## config.mk

```make
export PLATFORM = ihp-sg13g2
export DESIGN_NAME = sha256_msg_padder
export DESIGN_NICKNAME = d
export VERILOG_FILES = /design/src/rtl/sha256_msg_padder.sv
export SDC_FILE = /design/constraint.sdc
export NUM_CORES = 1
export LEC_CHECK = 0
export BUFFER_PORTS_ARGS = -buffer_cell sg13g2_buf_2
export CELL_PAD_IN_SITES_DETAIL_PLACEMENT = 1
export CELL_PAD_IN_SITES_GLOBAL_PLACEMENT = 1
export CORE_MARGIN = 17
export CORE_UTILIZATION = 42
export DETAILED_ROUTE_END_ITERATION = 10
export GPL_ROUTABILITY_DRIVEN = 0
export PLACE_DENSITY_LB_ADDON = 0.1
export SLEW_MARGIN = 10
export SYNTH_ARGS = -nofsm -noshare
export SYNTH_HDL_FRONTEND = slang
export SYNTH_SLANG_ARGS = --single-unit
```

## constraint.sdc

```tcl
create_clock -name CLK -period 1.5 [get_ports CLK]
set_input_delay 0.3 -clock CLK [delete_from_list [all_inputs] [get_ports CLK]]
set_output_delay 0.3 -clock CLK [all_outputs]
set_load 0.02 [all_outputs]
```

## src/rtl/sha256_msg_padder.sv

```systemverilog
// SHA-256 message padder: streams 32-bit big-endian message words and emits
// padded 512-bit blocks (data, 0x80 marker, zero fill, 64-bit bit length).
module sha256_msg_padder #(
    parameter int LEN_BITS = 64
) (
    input  logic                CLK,
    input  logic                RST,
    input  logic [31:0]         in_data,
    input  logic                in_valid,
    output logic                in_ready,
    input  logic                in_last,
    input  logic [2:0]          in_nbytes,
    output logic [31:0]         out_data,
    output logic                out_valid,
    input  logic                out_ready,
    output logic                out_first,
    output logic                out_blk_end,
    output logic                out_msg_end,
    output logic [LEN_BITS-1:0] len_o,
    output logic                len_load
);

    typedef enum logic [2:0] {DATA, MARK, ZERO, LEN_HI, LEN_LO} state_t;

    state_t                state_q, state_d;
    logic [3:0]            widx;
    logic [3:0]            nidx;
    logic [LEN_BITS-1:0]   bitcnt;
    logic [LEN_BITS-1:0]   add_bits;
    logic [63:0]           len64;
    logic [2:0]            nb_last;
    logic [2:0]            add_bytes;
    logic                  slot;
    logic                  ld;
    logic [31:0]           ld_data;
    logic                  ld_msg_end;
    logic                  acc;
    logic                  done;

    // Keep bytes below nb, place the 0x80 marker at byte nb, zero the rest.
    function automatic logic [31:0] pad_word(input logic [31:0] d, input logic [1:0] nb);
        logic [31:0] w;
        case (nb)
            2'd0:    w = 32'h8000_0000;
            2'd1:    w = {d[31:24], 24'h80_0000};
            2'd2:    w = {d[31:16], 16'h8000};
            default: w = {d[31:8], 8'h80};
        endcase
        return w;
    endfunction

    assign slot      = !out_valid || out_ready;
    // Index of the word being loaded into the output stage this cycle.
    assign nidx      = widx + {3'b000, out_valid & out_ready};
    assign nb_last   = (in_nbytes > 3'd4) ? 3'd4 : in_nbytes;
    assign add_bytes = in_last ? nb_last : 3'd4;
    assign add_bits  = LEN_BITS'({add_bytes, 3'b000});
    assign len64     = 64'(bitcnt);

    assign in_ready    = RST && (state_q == DATA) && slot;
    assign out_first   = out_valid && (widx == 4'd0);
    assign out_blk_end = out_valid && (widx == 4'd15);

    always_comb begin
        state_d    = state_q;
        ld         = 1'b0;
        ld_data    = '0;
        ld_msg_end = 1'b0;
        acc        = 1'b0;
        done       = 1'b0;
        case (state_q)
            DATA: begin
                if (in_valid && slot) begin
                    acc     = 1'b1;
                    ld      = 1'b1;
                    ld_data = in_data;
                    if (in_last) begin
                        if (nb_last == 3'd4) begin
                            state_d = MARK;
                        end else begin
                            ld_data = pad_word(in_data, nb_last[1:0]);
                            state_d = (nidx == 4'd13) ? LEN_HI : ZERO;
                        end
                    end
                end
            end
            MARK: begin
                if (slot) begin
                    ld      = 1'b1;
                    ld_data = 32'h8000_0000;
                    state_d = (nidx == 4'd13) ? LEN_HI : ZERO;
                end
            end
            // Zero fill ends at index 13 so the length lands in words 14/15,
            // spilling into an extra block when the marker sat at 14 or 15.
            ZERO: begin
                if (slot) begin
                    ld      = 1'b1;
                    state_d = (nidx == 4'd13) ? LEN_HI : ZERO;
                end
            end
            LEN_HI: begin
                if (slot) begin
                    ld      = 1'b1;
                    ld_data = len64[63:32];
                    state_d = LEN_LO;
                end
            end
            LEN_LO: begin
                if (out_valid && out_msg_end) begin
                    if (out_ready) begin
                        done    = 1'b1;
                        state_d = DATA;
                    end
                end else if (slot) begin
                    ld         = 1'b1;
                    ld_data    = len64[31:0];
                    ld_msg_end = 1'b1;
                end
            end
            default: state_d = DATA;
        endcase
    end

    always_ff @(posedge CLK or negedge RST) begin
        if (!RST) begin
            state_q <= DATA;
        end else begin
            state_q <= state_d;
        end
    end

    always_ff @(posedge CLK or negedge RST) begin
        if (!RST) begin
            widx        <= '0;
            bitcnt      <= '0;
            len_o       <= '0;
            len_load    <= 1'b0;
            out_valid   <= 1'b0;
            out_data    <= '0;
            out_msg_end <= 1'b0;
        end else begin
            len_load <= acc && in_last;
            if (acc && in_last) begin
                len_o <= bitcnt + add_bits;
            end
            if (done) begin
                bitcnt <= '0;
            end else if (acc) begin
                bitcnt <= bitcnt + add_bits;
            end
            if (out_valid && out_ready) begin
                widx <= widx + 4'd1;
            end
            if (slot) begin
                out_valid   <= ld;
                out_msg_end <= ld && ld_msg_end;
                if (ld) begin
                    out_data <= ld_data;
                end
            end
        end
    end

endmodule

```

## ihp-sg13g2_excerpts/config.mk

```make
# Excerpt of ihp-sg13g2/config.mk
# A value set with ?= is a default, which the design's own settings replace.
export DONT_USE_CELLS += \
sg13g2_lgcp_1 \
sg13g2_sighold \
sg13g2_slgcp_1 \
sg13g2_dfrbp_2
export IO_PLACER_V ?= Metal2
export IO_PLACER_H ?= Metal3
export MIN_ROUTING_LAYER    ?= Metal2
export MAX_ROUTING_LAYER    ?= Metal5
```

## ihp-sg13g2_excerpts/tech.lef

```lef
# Excerpt of ihp-sg13g2/lef/sg13g2_tech.lef
LAYER Metal2
  TYPE ROUTING ;
  DIRECTION VERTICAL ;
  PITCH 0.48 ;
  WIDTH 0.20 ;
END Metal2
LAYER Metal3
  TYPE ROUTING ;
  DIRECTION HORIZONTAL ;
  PITCH 0.42 ;
  WIDTH 0.20 ;
END Metal3
LAYER Metal4
  TYPE ROUTING ;
  DIRECTION VERTICAL ;
  PITCH 0.48 ;
  WIDTH 0.20 ;
END Metal4
LAYER Metal5
  TYPE ROUTING ;
  DIRECTION HORIZONTAL ;
  PITCH 0.42 ;
  WIDTH 0.20 ;
END Metal5
# Excerpt of ihp-sg13g2/lef/sg13g2_stdcell.lef
SITE CoreSite
  CLASS CORE ;
  SIZE 0.48 BY 3.78 ;
END CoreSite
```

## ihp-sg13g2_excerpts/setRC.tcl

```tcl
# Excerpt of ihp-sg13g2/setRC.tcl
# Resistance in kohm and capacitance in pF, per um of wire. Final timing uses extracted values instead.
set_layer_rc -layer Metal2 -resistance 2.53519E-03 -capacitance 1.69121E-04
set_layer_rc -layer Metal3 -resistance 1.54329E-03 -capacitance 1.82832E-04
set_layer_rc -layer Metal4 -resistance 6.31424E-04 -capacitance 1.66454E-04
set_layer_rc -layer Metal5 -resistance 6.84051E-04 -capacitance 8.57431E-05
set_wire_rc -signal -resistance 2.07259E-03 -capacitance 1.73072E-04
set_wire_rc -clock -resistance 2.48603E-03 -capacitance 1.44812E-04
```

## ihp-sg13g2_excerpts/cells.lib

```liberty
/* Parts of the Liberty data used for synthesis and timing (excerpt, values as in the source). It
   holds, for a selection of cell families, the type with the most total area after synthesis of the
   first run. Some cells of the worst setup path after synthesis of the first run are included.
   Delay tables are given for some arcs of that path, cut to the rows and columns near its slews and
   loads. Of an arc's conditions, only those that set its delay on the path are kept. The other
   tables are samples, cut to their first index points. Other cells, attributes and tables are
   omitted. */
/* ihp-sg13g2/lib/sg13g2_stdcell_typ_1p20V_25C.lib */
library (sg13g2_stdcell_typ_1p20V_25C) {
  delay_model : table_lookup;
  capacitive_load_unit (1,pf);
  leakage_power_unit : "1pW";
  time_unit : "1ns";
  voltage_unit : "1V";
  input_threshold_pct_fall : 50;
  input_threshold_pct_rise : 50;
  nom_temperature : 25;
  nom_voltage : 1.2;
  output_threshold_pct_fall : 50;
  output_threshold_pct_rise : 50;
  slew_lower_threshold_pct_fall : 20;
  slew_lower_threshold_pct_rise : 20;
  slew_upper_threshold_pct_fall : 80;
  slew_upper_threshold_pct_rise : 80;
  operating_conditions (sg13g2_stdcell_typ_1p20V_25C) {
    process : 1;
    temperature : 25;
    voltage : 1.2;
  }
  lu_table_template (TIMING_DELAY_7x7ds1) {
    variable_1 : input_net_transition;
    variable_2 : total_output_net_capacitance;
  }
  power_lut_template (passive_POWER_7x1ds1) {
    variable_1 : input_transition_time;
  }
  cell (sg13g2_a21o_1) {
    area : 12.7008;
    cell_leakage_power : 158.296;
    pin (X) {
      direction : "output";
      function : "((A1*A2)+B1)";
      max_capacitance : 0.3;
    }
    pin (A1) {
      direction : "input";
      capacitance : 0.00271758;
    }
    pin (A2) {
      direction : "input";
      capacitance : 0.00280734;
    }
    pin (B1) {
      direction : "input";
      capacitance : 0.00263163;
    }
  }
  cell (sg13g2_and4_2) {
    area : 16.3296;
    pin (X) {
      direction : "output";
      function : "(A*B*C*D)";
      max_capacitance : 0.6;
      timing () {
        related_pin : "D";
        timing_sense : positive_unate;
        timing_type : combinational;
        cell_rise (TIMING_DELAY_7x7ds1) {
          index_1 ("0.0186, 0.0966");
          index_2 ("0.001, 0.0468, 0.078");
          values ( \
            "0.16799, 0.266941, 0.314442", \
            "0.1966, 0.295924, 0.343739" \
          );
        }
      }
    }
    pin (A) {
      direction : "input";
      capacitance : 0.00237367;
    }
    pin (B) {
      direction : "input";
      capacitance : 0.00249258;
    }
    pin (C) {
      direction : "input";
      capacitance : 0.00249039;
    }
    pin (D) {
      direction : "input";
      capacitance : 0.0024971;
    }
  }
  cell (sg13g2_buf_8) {
    area : 23.5872;
    pin (X) {
      direction : "output";
      function : "A";
      max_capacitance : 2.4;
      timing () {
        related_pin : "A";
        timing_sense : positive_unate;
        timing_type : combinational;
        cell_rise (TIMING_DELAY_7x7ds1) {
          index_1 ("0.0186, 0.0966, 0.174");
          index_2 ("0.001, 0.1872");
          values ( \
            "0.0558704, 0.128711", \
            "0.0936785, 0.167695", \
            "0.118276, 0.194256" \
          );
        }
      }
    }
    pin (A) {
      direction : "input";
      capacitance : 0.00856578;
    }
  }
  cell (sg13g2_dfrbpq_1) {
    area : 48.9888;
    cell_leakage_power : 510.516;
    pin (Q) {
      direction : "output";
      function : "IQ";
      max_capacitance : 0.3;
    }
    pin (CLK) {
      direction : "input";
      capacitance : 0.00276968;
      internal_power () {
        rise_power (passive_POWER_7x1ds1) {
          index_1 ("0.0186, 0.0966");
          values ( \
            "0.0110468, 0.0106605" \
          );
        }
      }
    }
    pin (D) {
      direction : "input";
      capacitance : 0.00141962;
    }
    pin (RESET_B) {
      direction : "input";
      capacitance : 0.00508666;
    }
    ff (IQ,IQN) {
      clear : "RESET_B'";
      clocked_on : "CLK";
      next_state : "D";
    }
  }
  cell (sg13g2_mux2_1) {
    area : 18.144;
    pin (X) {
      direction : "output";
      function : "(!S*A0)+(S*A1)";
      max_capacitance : 0.3;
      timing () {
        related_pin : "S";
        timing_sense : negative_unate;
        timing_type : combinational;
        when : "(A0 * !A1)";
        cell_fall (TIMING_DELAY_7x7ds1) {
          index_1 ("0.0966, 0.174, 0.3294");
          index_2 ("0.001, 0.0234");
          values ( \
            "0.171992, 0.237997", \
            "0.193266, 0.259153", \
            "0.223782, 0.289763" \
          );
        }
      }
    }
    pin (A0) {
      direction : "input";
      capacitance : 0.00278055;
    }
    pin (A1) {
      direction : "input";
      capacitance : 0.00288461;
    }
    pin (S) {
      direction : "input";
      capacitance : 0.00505031;
    }
  }
  cell (sg13g2_nand2_1) {
    area : 7.2576;
    cell_leakage_power : 81.2456;
    pin (Y) {
      direction : "output";
      function : "!(A*B)";
      max_capacitance : 0.3;
    }
    pin (A) {
      direction : "input";
      capacitance : 0.00288593;
    }
    pin (B) {
      direction : "input";
      capacitance : 0.00297812;
    }
  }
  cell (sg13g2_nor4_2) {
    area : 21.7728;
    pin (Y) {
      direction : "output";
      function : "!(A+B+C+D)";
      max_capacitance : 0.6;
      timing () {
        related_pin : "B";
        timing_sense : negative_unate;
        timing_type : combinational;
        cell_rise (TIMING_DELAY_7x7ds1) {
          index_1 ("0.174, 0.3294, 0.6408");
          index_2 ("0.001, 0.0468");
          values ( \
            "0.148284, 0.429142", \
            "0.171035, 0.469407", \
            "0.198486, 0.541047" \
          );
        }
      }
    }
    pin (A) {
      direction : "input";
      capacitance : 0.00575888;
    }
    pin (B) {
      direction : "input";
      capacitance : 0.00571716;
    }
    pin (C) {
      direction : "input";
      capacitance : 0.00567206;
    }
    pin (D) {
      direction : "input";
      capacitance : 0.00553397;
    }
  }
  cell (sg13g2_o21ai_1) {
    area : 9.072;
    cell_leakage_power : 126.64;
    pin (Y) {
      direction : "output";
      function : "!((A1+A2)*B1)";
      max_capacitance : 0.3;
    }
    pin (A1) {
      direction : "input";
      capacitance : 0.00337155;
    }
    pin (A2) {
      direction : "input";
      capacitance : 0.0033406;
    }
    pin (B1) {
      direction : "input";
      capacitance : 0.00320963;
    }
  }
}
```

* Word-level counts from Yosys, hierarchy flattened
Index checks and enable logic that the tools add are counted.
** Word-level totals
- Output and inout port bits :: 102
- Word-level logic and storage cells :: 75
- Flip-flop bits (word level) :: 170
- Input port bits :: 40
** Operators by class
- Mux-type cells :: 28
- Add/sub/neg operators :: 3
- Reduce and logical (&&, ||, !) cells :: 19
- Magnitude comparators :: 1
- Equal/unequal tests :: 15
- Bitwise operators :: 1
** Operators by type and width (number)
- $mux W32 :: 4
- $mux W64 :: 2
- $pmux W32 S4 :: 1
- $pmux W32 S3 :: 1
- $add A64 B6 Y64 :: 1
- $mux W3 :: 8
- $pmux W3 S4 :: 1
- $logic_and A1 B1 Y1 :: 9
- $mux W1 :: 9
- $eq A4 B4 Y1 const B :: 2
- $ne A2 B2 Y1 const B :: 4
- $eq A3 B2 Y1 const B :: 2
- $eq A3 B3 Y1 const B :: 2
- $reduce_and A6 Y1 :: 1
- $add A4 B1 Y4 :: 1
- $add A4 B1 Y4 const B :: 1
- $logic_not A4 Y1 :: 1
- $ne A2 B1 Y1 const B :: 2
- $eq A3 B1 Y1 const B :: 1
- $gt A3 B3 Y1 const B :: 1
- $logic_not A3 Y1 :: 1
- $pmux W1 S3 :: 1
- $reduce_or A3 Y1 :: 1
- $eq A2 B1 Y1 const B :: 1
- other kinds (9) :: 9

* Longest topological paths before layout
Gate-level depths: netlist of the first run.
- Depth in word-level cells :: 8
- Mapped depth :: 11
- Depth with buffers taken out :: 6

* Worst setup path after synthesis of the first run
No wires, ideal clock.
- Kind :: reg2reg
- Start point :: reg bitcnt[34]
- End point :: reg bitcnt[62]
- Required time :: 1.370 ns
- Path slack :: -0.019 ns
- Setup time :: 0.130 ns
- Path buffers :: 2
- Clock period less this slack :: 1.519 ns
- Arrival :: 1.389 ns
- Stages on the path, launching flop included :: 9
- Cells stage by stage :: dfrbpq_1 buf_16 and4_2 and4_1 buf_8 nand4_1 nor4_2 mux2_1 o21ai_1
** On the way
- Cells in the longest elaborated chain, start to end :: 3
** RTL lines
- from (decl) :: line 28 : logic [LEN_BITS-1:0] bitcnt;
- from (signal assigned) :: line 150 : bitcnt <= bitcnt + add_bits;
- $add A64 B6 Y64 :: line 150
- $mux W64 :: line 149 : end else if (acc) begin
- $mux W64 :: line 147 : if (done) begin
No other way between the ends. The select of a mux whose other input is x is not followed.
A chain may end at the register's enable or synchronous reset.

* Worst setup path after layout of the first run
- Start point :: reg bitcnt[39]
- End point :: reg len_o[59]
** On the way
- Cells in the longest elaborated chain, start to end :: 1
** RTL lines
- $add A64 B6 Y64 :: line 145 : len_o <= bitcnt + add_bits;
- to (signal assigned) :: line 145
- to (decl) :: line 19 : output logic [LEN_BITS-1:0] len_o,
No other way between the ends.

* Cells and area after synthesis of the first run, for the excerpt's cell types
** Instances and area
- dfrbpq_1 :: number 164, area of all instances 8034.2 µm²
- o21ai_1 :: number 130, area of all instances 1179.4 µm²
- nand2_1 :: number 157, area of all instances 1139.4 µm²
- a21o_1 :: number 59, area of all instances 749.3 µm²
- nor4_2 :: number 17, area of all instances 370.1 µm²
- mux2_1 :: number 19, area of all instances 344.7 µm²
- buf_8 :: number 14, area of all instances 330.2 µm²
- and4_2 :: number 2, area of all instances 32.7 µm²
- types not in the excerpt (29) :: number 448, area of all instances 4712.5 µm²
- all cells :: number 1010, area of all instances 16892.6 µm²

* Cell delays on the worst setup path before layout of the first run
No wires, ideal clock.
** Start of the path
- Kind :: reg2reg
- Launch clock arrival :: 0.0000 ns
** Arcs
- dfrbpq_1 :: arc CLK -> Q, transitions rise -> rise, slew at the input 0.0000 ns, fanout 1, output load 0.0173 pF, cell delay 0.1948 ns
- buf_16 :: arc A -> X, transitions rise -> rise, slew at the input 0.0798 ns, fanout 8, output load 0.0256 pF, cell delay 0.0905 ns
- and4_2 :: arc D -> X, transitions rise -> rise, slew at the input 0.0232 ns, fanout 3, output load 0.0086 pF, cell delay 0.1861 ns
- and4_1 :: arc D -> X, transitions rise -> rise, slew at the input 0.0532 ns, fanout 1, output load 0.0087 pF, cell delay 0.1806 ns
- buf_8 :: arc A -> X, transitions rise -> rise, slew at the input 0.0611 ns, fanout 6, output load 0.0183 pF, cell delay 0.0833 ns
- nand4_1 :: arc C -> Y, transitions rise -> fall, slew at the input 0.0247 ns, fanout 3, output load 0.0174 pF, cell delay 0.2116 ns
- nor4_2 :: arc B -> Y, transitions fall -> rise, slew at the input 0.2232 ns, fanout 2, output load 0.0102 pF, cell delay 0.2131 ns
- mux2_1 :: arc S -> X, transitions rise -> fall, slew at the input 0.1596 ns, fanout 1, output load 0.0031 pF, cell delay 0.1956 ns
- o21ai_1 :: arc B1 -> Y, transitions fall -> rise, slew at the input 0.0360 ns, fanout 1, output load 0.0014 pF, cell delay 0.0330 ns
** At the end point
- Arrival :: 1.3886 ns
- Required time :: 1.3699 ns
- Path slack :: -0.0187 ns

==> flow_summary.ini, run 1 <==
[grt]
grt_pass1_wl_um = 63720
grt.overflow.total = 0
antenna_found_initial = 0
grt_pass1_vias = 8936
grt_max_degree = 17
grt_usage_pct = 10.06

[timing]
setup_tns_ns = -0.07940
tightest_slew_ns = 0.2649
worst_clock_skew_ns = 0.009821
fmax_mhz = 645.6
hold_viol = 0
drv_slew = 0
setup-violations-final = 2
drv_fanout = 1
maxSlewHeadroom_pct = 89.44
layout_setup_ws_ns = -0.04896
rsz0062_at_grt = true
fin_crit_sh_pct = 103.3
period_needed_ns = 1.549

[setup_path]
endpoint_kind = register
start_kind = register
crit_path_max_fanout = 3
regToRegStartpoint = bitcnt[39]$_DFFE_PN0P_
worst_ep_required_time_ns = 1.74
crit_type = register to register
worst_r2r_path_depth = 8
rrSetupSlack_ns = -0.05
r2r_end = len_o[59]$_DFFE_PN0P_
cp.arrival_ns = 1.79

[routing]
ant_nets = 0
dr.pass1.iters = 5
wl_um = 42980
metal2_length_um = 21390
top_layer_used = Metal4
via_per_inst = 6.057
wl_metal4_um = 577
drc = 0
drt_iter0_drc = 405
wl_metal3_um = 21010
wl_per_cell_um = 31.28
num_vias = 8323

[layout]
nNetsFinal = 1412
fin_area_um2 = 21240
drive_gt1_share_pct = 25.47
diodes = 0
syn_to_final_growth_pct = 25.74

[cts]
ctsHoldBuffers = 0
cts_root_buf = buf_8
cts_tree = built
numCtsBuffers = 49
h-tree-depth = 5
clockBufferDepth = 3
clkSinkCount = 164
insertion_delay_ns = 0.38
clkTransAtPathRegs_ns = 0.03

[synth]
ys_ff_latch = 164
yosysUniqueCellTypes = 37
synth.top_cells.by_count = 164 x dfrbpq_1, 157 x nand2_1, 130 x o21ai_1
synth-main-ff-cell = dfrbpq_1
synth_comb_area_leader = simple AND/OR/NAND/NOR gates
yosys_warnings = 1
yosysTopAreaCell = dfrbpq_1
synth_top_cell_area_share_pct = 47.56
yosysMostFrequentCell = dfrbpq_1
synth-xor-area-share_pct = 5.585
netlist_area_um2 = 16890
yosysSeqAreaShare_pct = 47.56
syn_inst = 1010
synthTopCellsByArea = dfrbpq_1 48%, o21ai_1 7.0%, nand2_1 6.7%
synth-compound-area-share_pct = 16.19
synth-simple-area-share_pct = 19.41
synth.avg_cell_area_um2 = 16.73
synthMuxAreaShare_pct = 2.041

[status]
failed_checks = max-fanout violations, negative setup slack
run_status = complete, but fails checks

[power]
p_clk_share_pct = 31.5
pwr-share-comb_pct = 20.4
p_sw_mw = 3.617
ir_worst_vdd_v = 0.03612
powerDensity_nw_per_um2 = 700.9
switching_share_pct = 24.29
seqPwrFrac_pct = 48.1
power_mw = 14.89
p_int_mw = 11.27
p_leak_nw = 1149

[job]
maxCapViolCount = 0

[placed_design]
dpl-instance-area_um2 = 19140
dp.final_hpwl_um = 33370
io_buffers = 138
detailedPlace.worstSlack_ns = -0.1236

[die]
num_tap_cells = 0
io_pins = 142
die_area_um2 = 55020
core_um2 = 39340
initial_core_util_pct = 42.94
die_h_um = 234.6
rows = 52
die_w_um = 234.6

[hold_path]
min_from = in_data[1]
whs_endpoint = out_data[1]$_DFFE_PN0P_
min_path_cells = 3
hold_class = input pin to register
placed cells by master (no fill, tap or decap), types with 14 or more instances in the layout:
cell	synthesis	routed
buf_8	14	62
a21o_1	59	59
buf_4	7	20
inv_1	25	29
a22oi_1	34	34
nand3_1	27	27
o21ai_1	130	130
buf_2	36	193
nor4_2	17	20
nand4_1	19	19
xnor2_1	42	42
a21oi_1	45	45
mux2_1	19	19
nor2_1	17	14
buf_1	59	187
nor3_1	19	17
nand2_1	157	156
and2_1	25	23
dfrbpq_1	164	155
buf_16	5	17
xor2_1	23	23
how the worst max path moves through the flow:
stage | depth (start not counted) | slack, ns | end | startpoint
global placement | 9 | -0.10 | bitcnt[41]$_DFFE_PN0P_ | in_nbytes[1]
global route | 8 | -0.13 | len_o[59]$_DFFE_PN0P_ | bitcnt[39]$_DFFE_PN0P_
finish | 8 | -0.05 | len_o[59]$_DFFE_PN0P_ | bitcnt[39]$_DFFE_PN0P_
detailed placement | 10 | -0.12 | bitcnt[26]$_DFFE_PN0P_ | in_nbytes[1]
floorplan | 8 | 0.002 | bitcnt[62]$_DFFE_PN0P_ | bitcnt[34]$_DFFE_PN0P_
CTS | 8 | 0.002 | bitcnt[58]$_DFFE_PN0P_ | bitcnt[37]$_DFFE_PN0P_
worst max-delay path, cell delays in order, from the launching register on:
cell	delay (ns)
dfrbpq_1	0.18
and4_2	0.21
and4_2	0.23
buf_8	0.10
nand3_1	0.11
buf_1	0.11
nor4_2	0.20
xnor2_1	0.15
o21ai_1	0.12
flip-flops by register name, indices dropped and copies added (netlist names):
name and count:
out_msg_end 1, out_data 32, bitcnt 61, state_q 3, widx 4, len_o 61, out_valid 1, len_load 1
final cells by class:
class                   count  area [um^2]
clock buffers              49         1504
inverters                  25        136.1
clock inverters             4        21.77
multi-input cells         699         7381
repair buffers            430         4128
fillers                  2608        18100
flip-flops and latches    164         8050
tie cells                   3        21.77
timing repair:
action | 4_1_cts | 5_1_grt
setup buffers | 4 | 33
pin swaps | 0 | 48
endpoints found under the setup margin | 9 | 78
gates resized for setup | 3 | 51
logic make-up (layout without fill, tap and decap cells):
| kind of cell | after synthesis | after routing |
|---|---|---|
| AND/OR/NAND/NOR | 345 | 345 |
| AO/OA/AOI/OAI | 270 | 270 |
| flip-flops | 164 | 164 |
| buffers and inverters | 146 | 508 |
| XOR/XNOR | 65 | 65 |
| multiplexers | 19 | 19 |
| other | 1 | 3 |
per-stage QoR:
stage	cells	util [%]	hold slack, ns
after floorplan	1012	-	0.2772
after global placement	1284	48.63	0.2723
after detailed placement	1285	48.65	0.2758
after CTS	1342	52.66	0.1168
after global routing	1374	53.99	0.1150
final	1374	53.99	0.1374
power groups by stage:
| stage | clock [mW] | combinational, mW | sequential [mW] |
|---|---|---|---|
| after floorplan | 0 | 1.39 | 7.38 |
| after global placement | 0 | 2.97 | 7.20 |
| after detailed placement | 0 | 3.04 | 7.20 |
| after CTS | 4.72 | 3.04 | 7.16 |
| after global routing | 4.92 | 3.34 | 7.22 |
| final | 4.68 | 3.04 | 7.16 |
routing by layer:
metal   global-route usage [%]  up-vias
Metal1                       -     4340
Metal5                       0        -
Metal2                   22.75     3886
Metal4                       0        0
Metal3                   17.93       97
(Power assumes the default switching activity.)
==> run 2: changes to the inputs <==
- CORE_UTILIZATION: 42 -> 50
- SKIP_CTS_REPAIR_TIMING: unset -> 1
- clock period: 1.5 -> 1.86 ns (I/O delays scaled with it)
==> flow_summary.ini, run 2 (synthesis results as in run 1) <==
[status]
run_status = complete, but fails checks
failed_checks = max-fanout violations

[layout]
ff_latch_area_um2 = 8034
multi_input_area_um2 = 7303
nNetsFinal = 1304
layout_common_cells = 164 x dfrbpq_1, 158 x buf_2, 157 x nand2_1
diodes = 0
n_fill_cell = 2166
final_util_pct = 59.64
drive_gt1_share_pct = 20.30
syn_to_final_growth_pct = 17.44
final_common_cell = dfrbpq_1
largestRegisters = bitcnt: 61 flops, len_o: 61 flops, out_data: 32 flops

[grt]
grt_pass1_wl_um = 62730
grt_usage_pct = 11.44
grt_pass1_vias = 8733
grt_max_degree = 17
antenna_found_initial = 0
grt.overflow.total = 0

[setup_path]
endpoint_kind = register
critPathTopFamily = simple AND/OR/NAND/NOR gates
crit_path_max_fanout = 8
path_common_cell = a21o_1
crit_type = register to register
cp_slowest_cell = dfrbpq_1
worst_r2r_path_depth = 7
slowest_delay_ns = 0.26
crit_start = bitcnt[25]$_DFFE_PN0P_
rrSetupSlack_ns = 0.19
cp.arrival_ns = 1.93
cp.depth = 7
start_kind = register
path_cells = nand3_1 > nor2_1 > buf_1 > and2_1 > nand4_1 > a21o_1 > a21o_1
worstPathBufferInverterCount = 1
r2r_end = bitcnt[37]$_DFFE_PN0P_
endpoint = bitcnt[37]$_DFFE_PN0P_
worst_ep_required_time_ns = 2.11
regToRegStartpoint = bitcnt[25]$_DFFE_PN0P_

[cts]
cts_root_buf = buf_8
insertion_delay_ns = 0.37
numCtsBuffers = 49
clockBufferDepth = 3
clkSinkCount = 164
cts_tree = built
h-tree-depth = 5
clkTransAtPathRegs_ns = 0.03

[timing]
drv_slew = 0
setup-violations-final = 0
rsz0062_at_grt = false
worst_clock_skew_ns = 0.006931
drv_fanout = 1
fmax_mhz = 597.6
maxSlewHeadroom_pct = 85.54
setup_tns_ns = 0
tightest_slew_ns = 0.3626
period_needed_ns = 1.673
hold_viol = 0
fin_crit_sh_pct = 89.97

[routing]
dr.pass1.iters = 4
via_per_inst = 6.415
num_vias = 8121
wl_um = 40630
ant_nets = 0
wl_per_cell_um = 32.09
drc = 0
drt_iter0_drc = 374

[power]
p_clk_share_pct = 31.6
seqPwrFrac_pct = 49.1
pwr-share-comb_pct = 19.3
powerDensity_nw_per_um2 = 596.0
switching_share_pct = 24.11
p_sw_mw = 2.851
ir_worst_vdd_v = 0.008192
p_leak_nw = 841.7
p_int_mw = 8.974

[die]
io_pins = 142
die_area_um2 = 47440
num_tap_cells = 0
die_h_um = 217.8
core_um2 = 33270
die_w_um = 217.8
initial_core_util_pct = 50.78
rows = 48

[placed_design]
dp.final_hpwl_um = 32330
io_buffers = 138

[job]
maxCapViolCount = 0

[hold_path]
hold_class = input pin to register
-- run 2: worst reg2reg max path, stage delays in order (launching register included) --
cell	delay, ns
dfrbpq_1	0.26
nand3_1	0.21
nor2_1	0.18
buf_1	0.22
and2_1	0.18
nand4_1	0.22
a21o_1	0.17
a21o_1	0.12
-- run 2: power groups by stage --
stage | sequential, mW | clock (mW) | combinational, mW
after floorplan | 5.95 | 0 | 1.12
after global placement | 5.83 | 0 | 2.23
after detailed placement | 5.84 | 0 | 2.29
after CTS | 5.81 | 3.76 | 2.30
after global routing | 5.85 | 3.92 | 2.52
final | 5.80 | 3.74 | 2.29
-- run 2: worst min path at each step --
stage | startpoint | endpoint | slack (ns) | cells after the start
floorplan | widx[3]$_DFFE_PN0P_ | widx[3]$_DFFE_PN0P_ | 0.28 | 1
global placement | len_o[11]$_DFFE_PN0P_ | len_o[11]$_DFFE_PN0P_ | 0.27 | 2
detailed placement | len_o[34]$_DFFE_PN0P_ | len_o[34]$_DFFE_PN0P_ | 0.28 | 2
CTS | in_data[1] | out_data[1]$_DFFE_PN0P_ | 0.20 | 3
global route | in_data[1] | out_data[1]$_DFFE_PN0P_ | 0.20 | 3
finish | in_data[0] | out_data[0]$_DFFE_PN0P_ | 0.22 | 3
-- run 2: area by class of cell --
class	instances	share of cell area, %
Timing Repair Buffer	322	14.21
Multi-Input combinational cell	699	36.81
Sequential cell	164	40.49
Clock buffer	49	7.581
Tie cell	3	0.1097
Inverter	25	0.6859
Clock inverter	4	0.1097
-- run 2: per-stage QoR --
step | setup WS (ns) | total power [mW] | hold slack [ns] | cells | area [um^2]
6_report | 0.1866 | 11.83 | 0.2185 | 1266 | 19840
5_1_grt | 0.05460 | 12.29 | 0.2027 | 1266 | 19840
4_1_cts | 0.2163 | 11.87 | 0.1960 | 1266 | 19840
3_5_place_dp | 0.08980 | 8.130 | 0.2766 | 1213 | 18310
3_3_place_gp | 0.1433 | 8.062 | 0.2732 | 1213 | 18310
2_1_floorplan | 0.3112 | 7.072 | 0.2772 | 1012 | 16910
-- run 2: metal layers --
layer   vias up  global-route usage [%]  wire [um]  share of wire (%)
Metal1     4126                       -          -                  -
Metal2     3884                   27.77      20860                 51
Metal3      111                   18.88      19030                 47
Metal4        0                 0.05559        738                1.8
Metal5        -                       0          0                  0
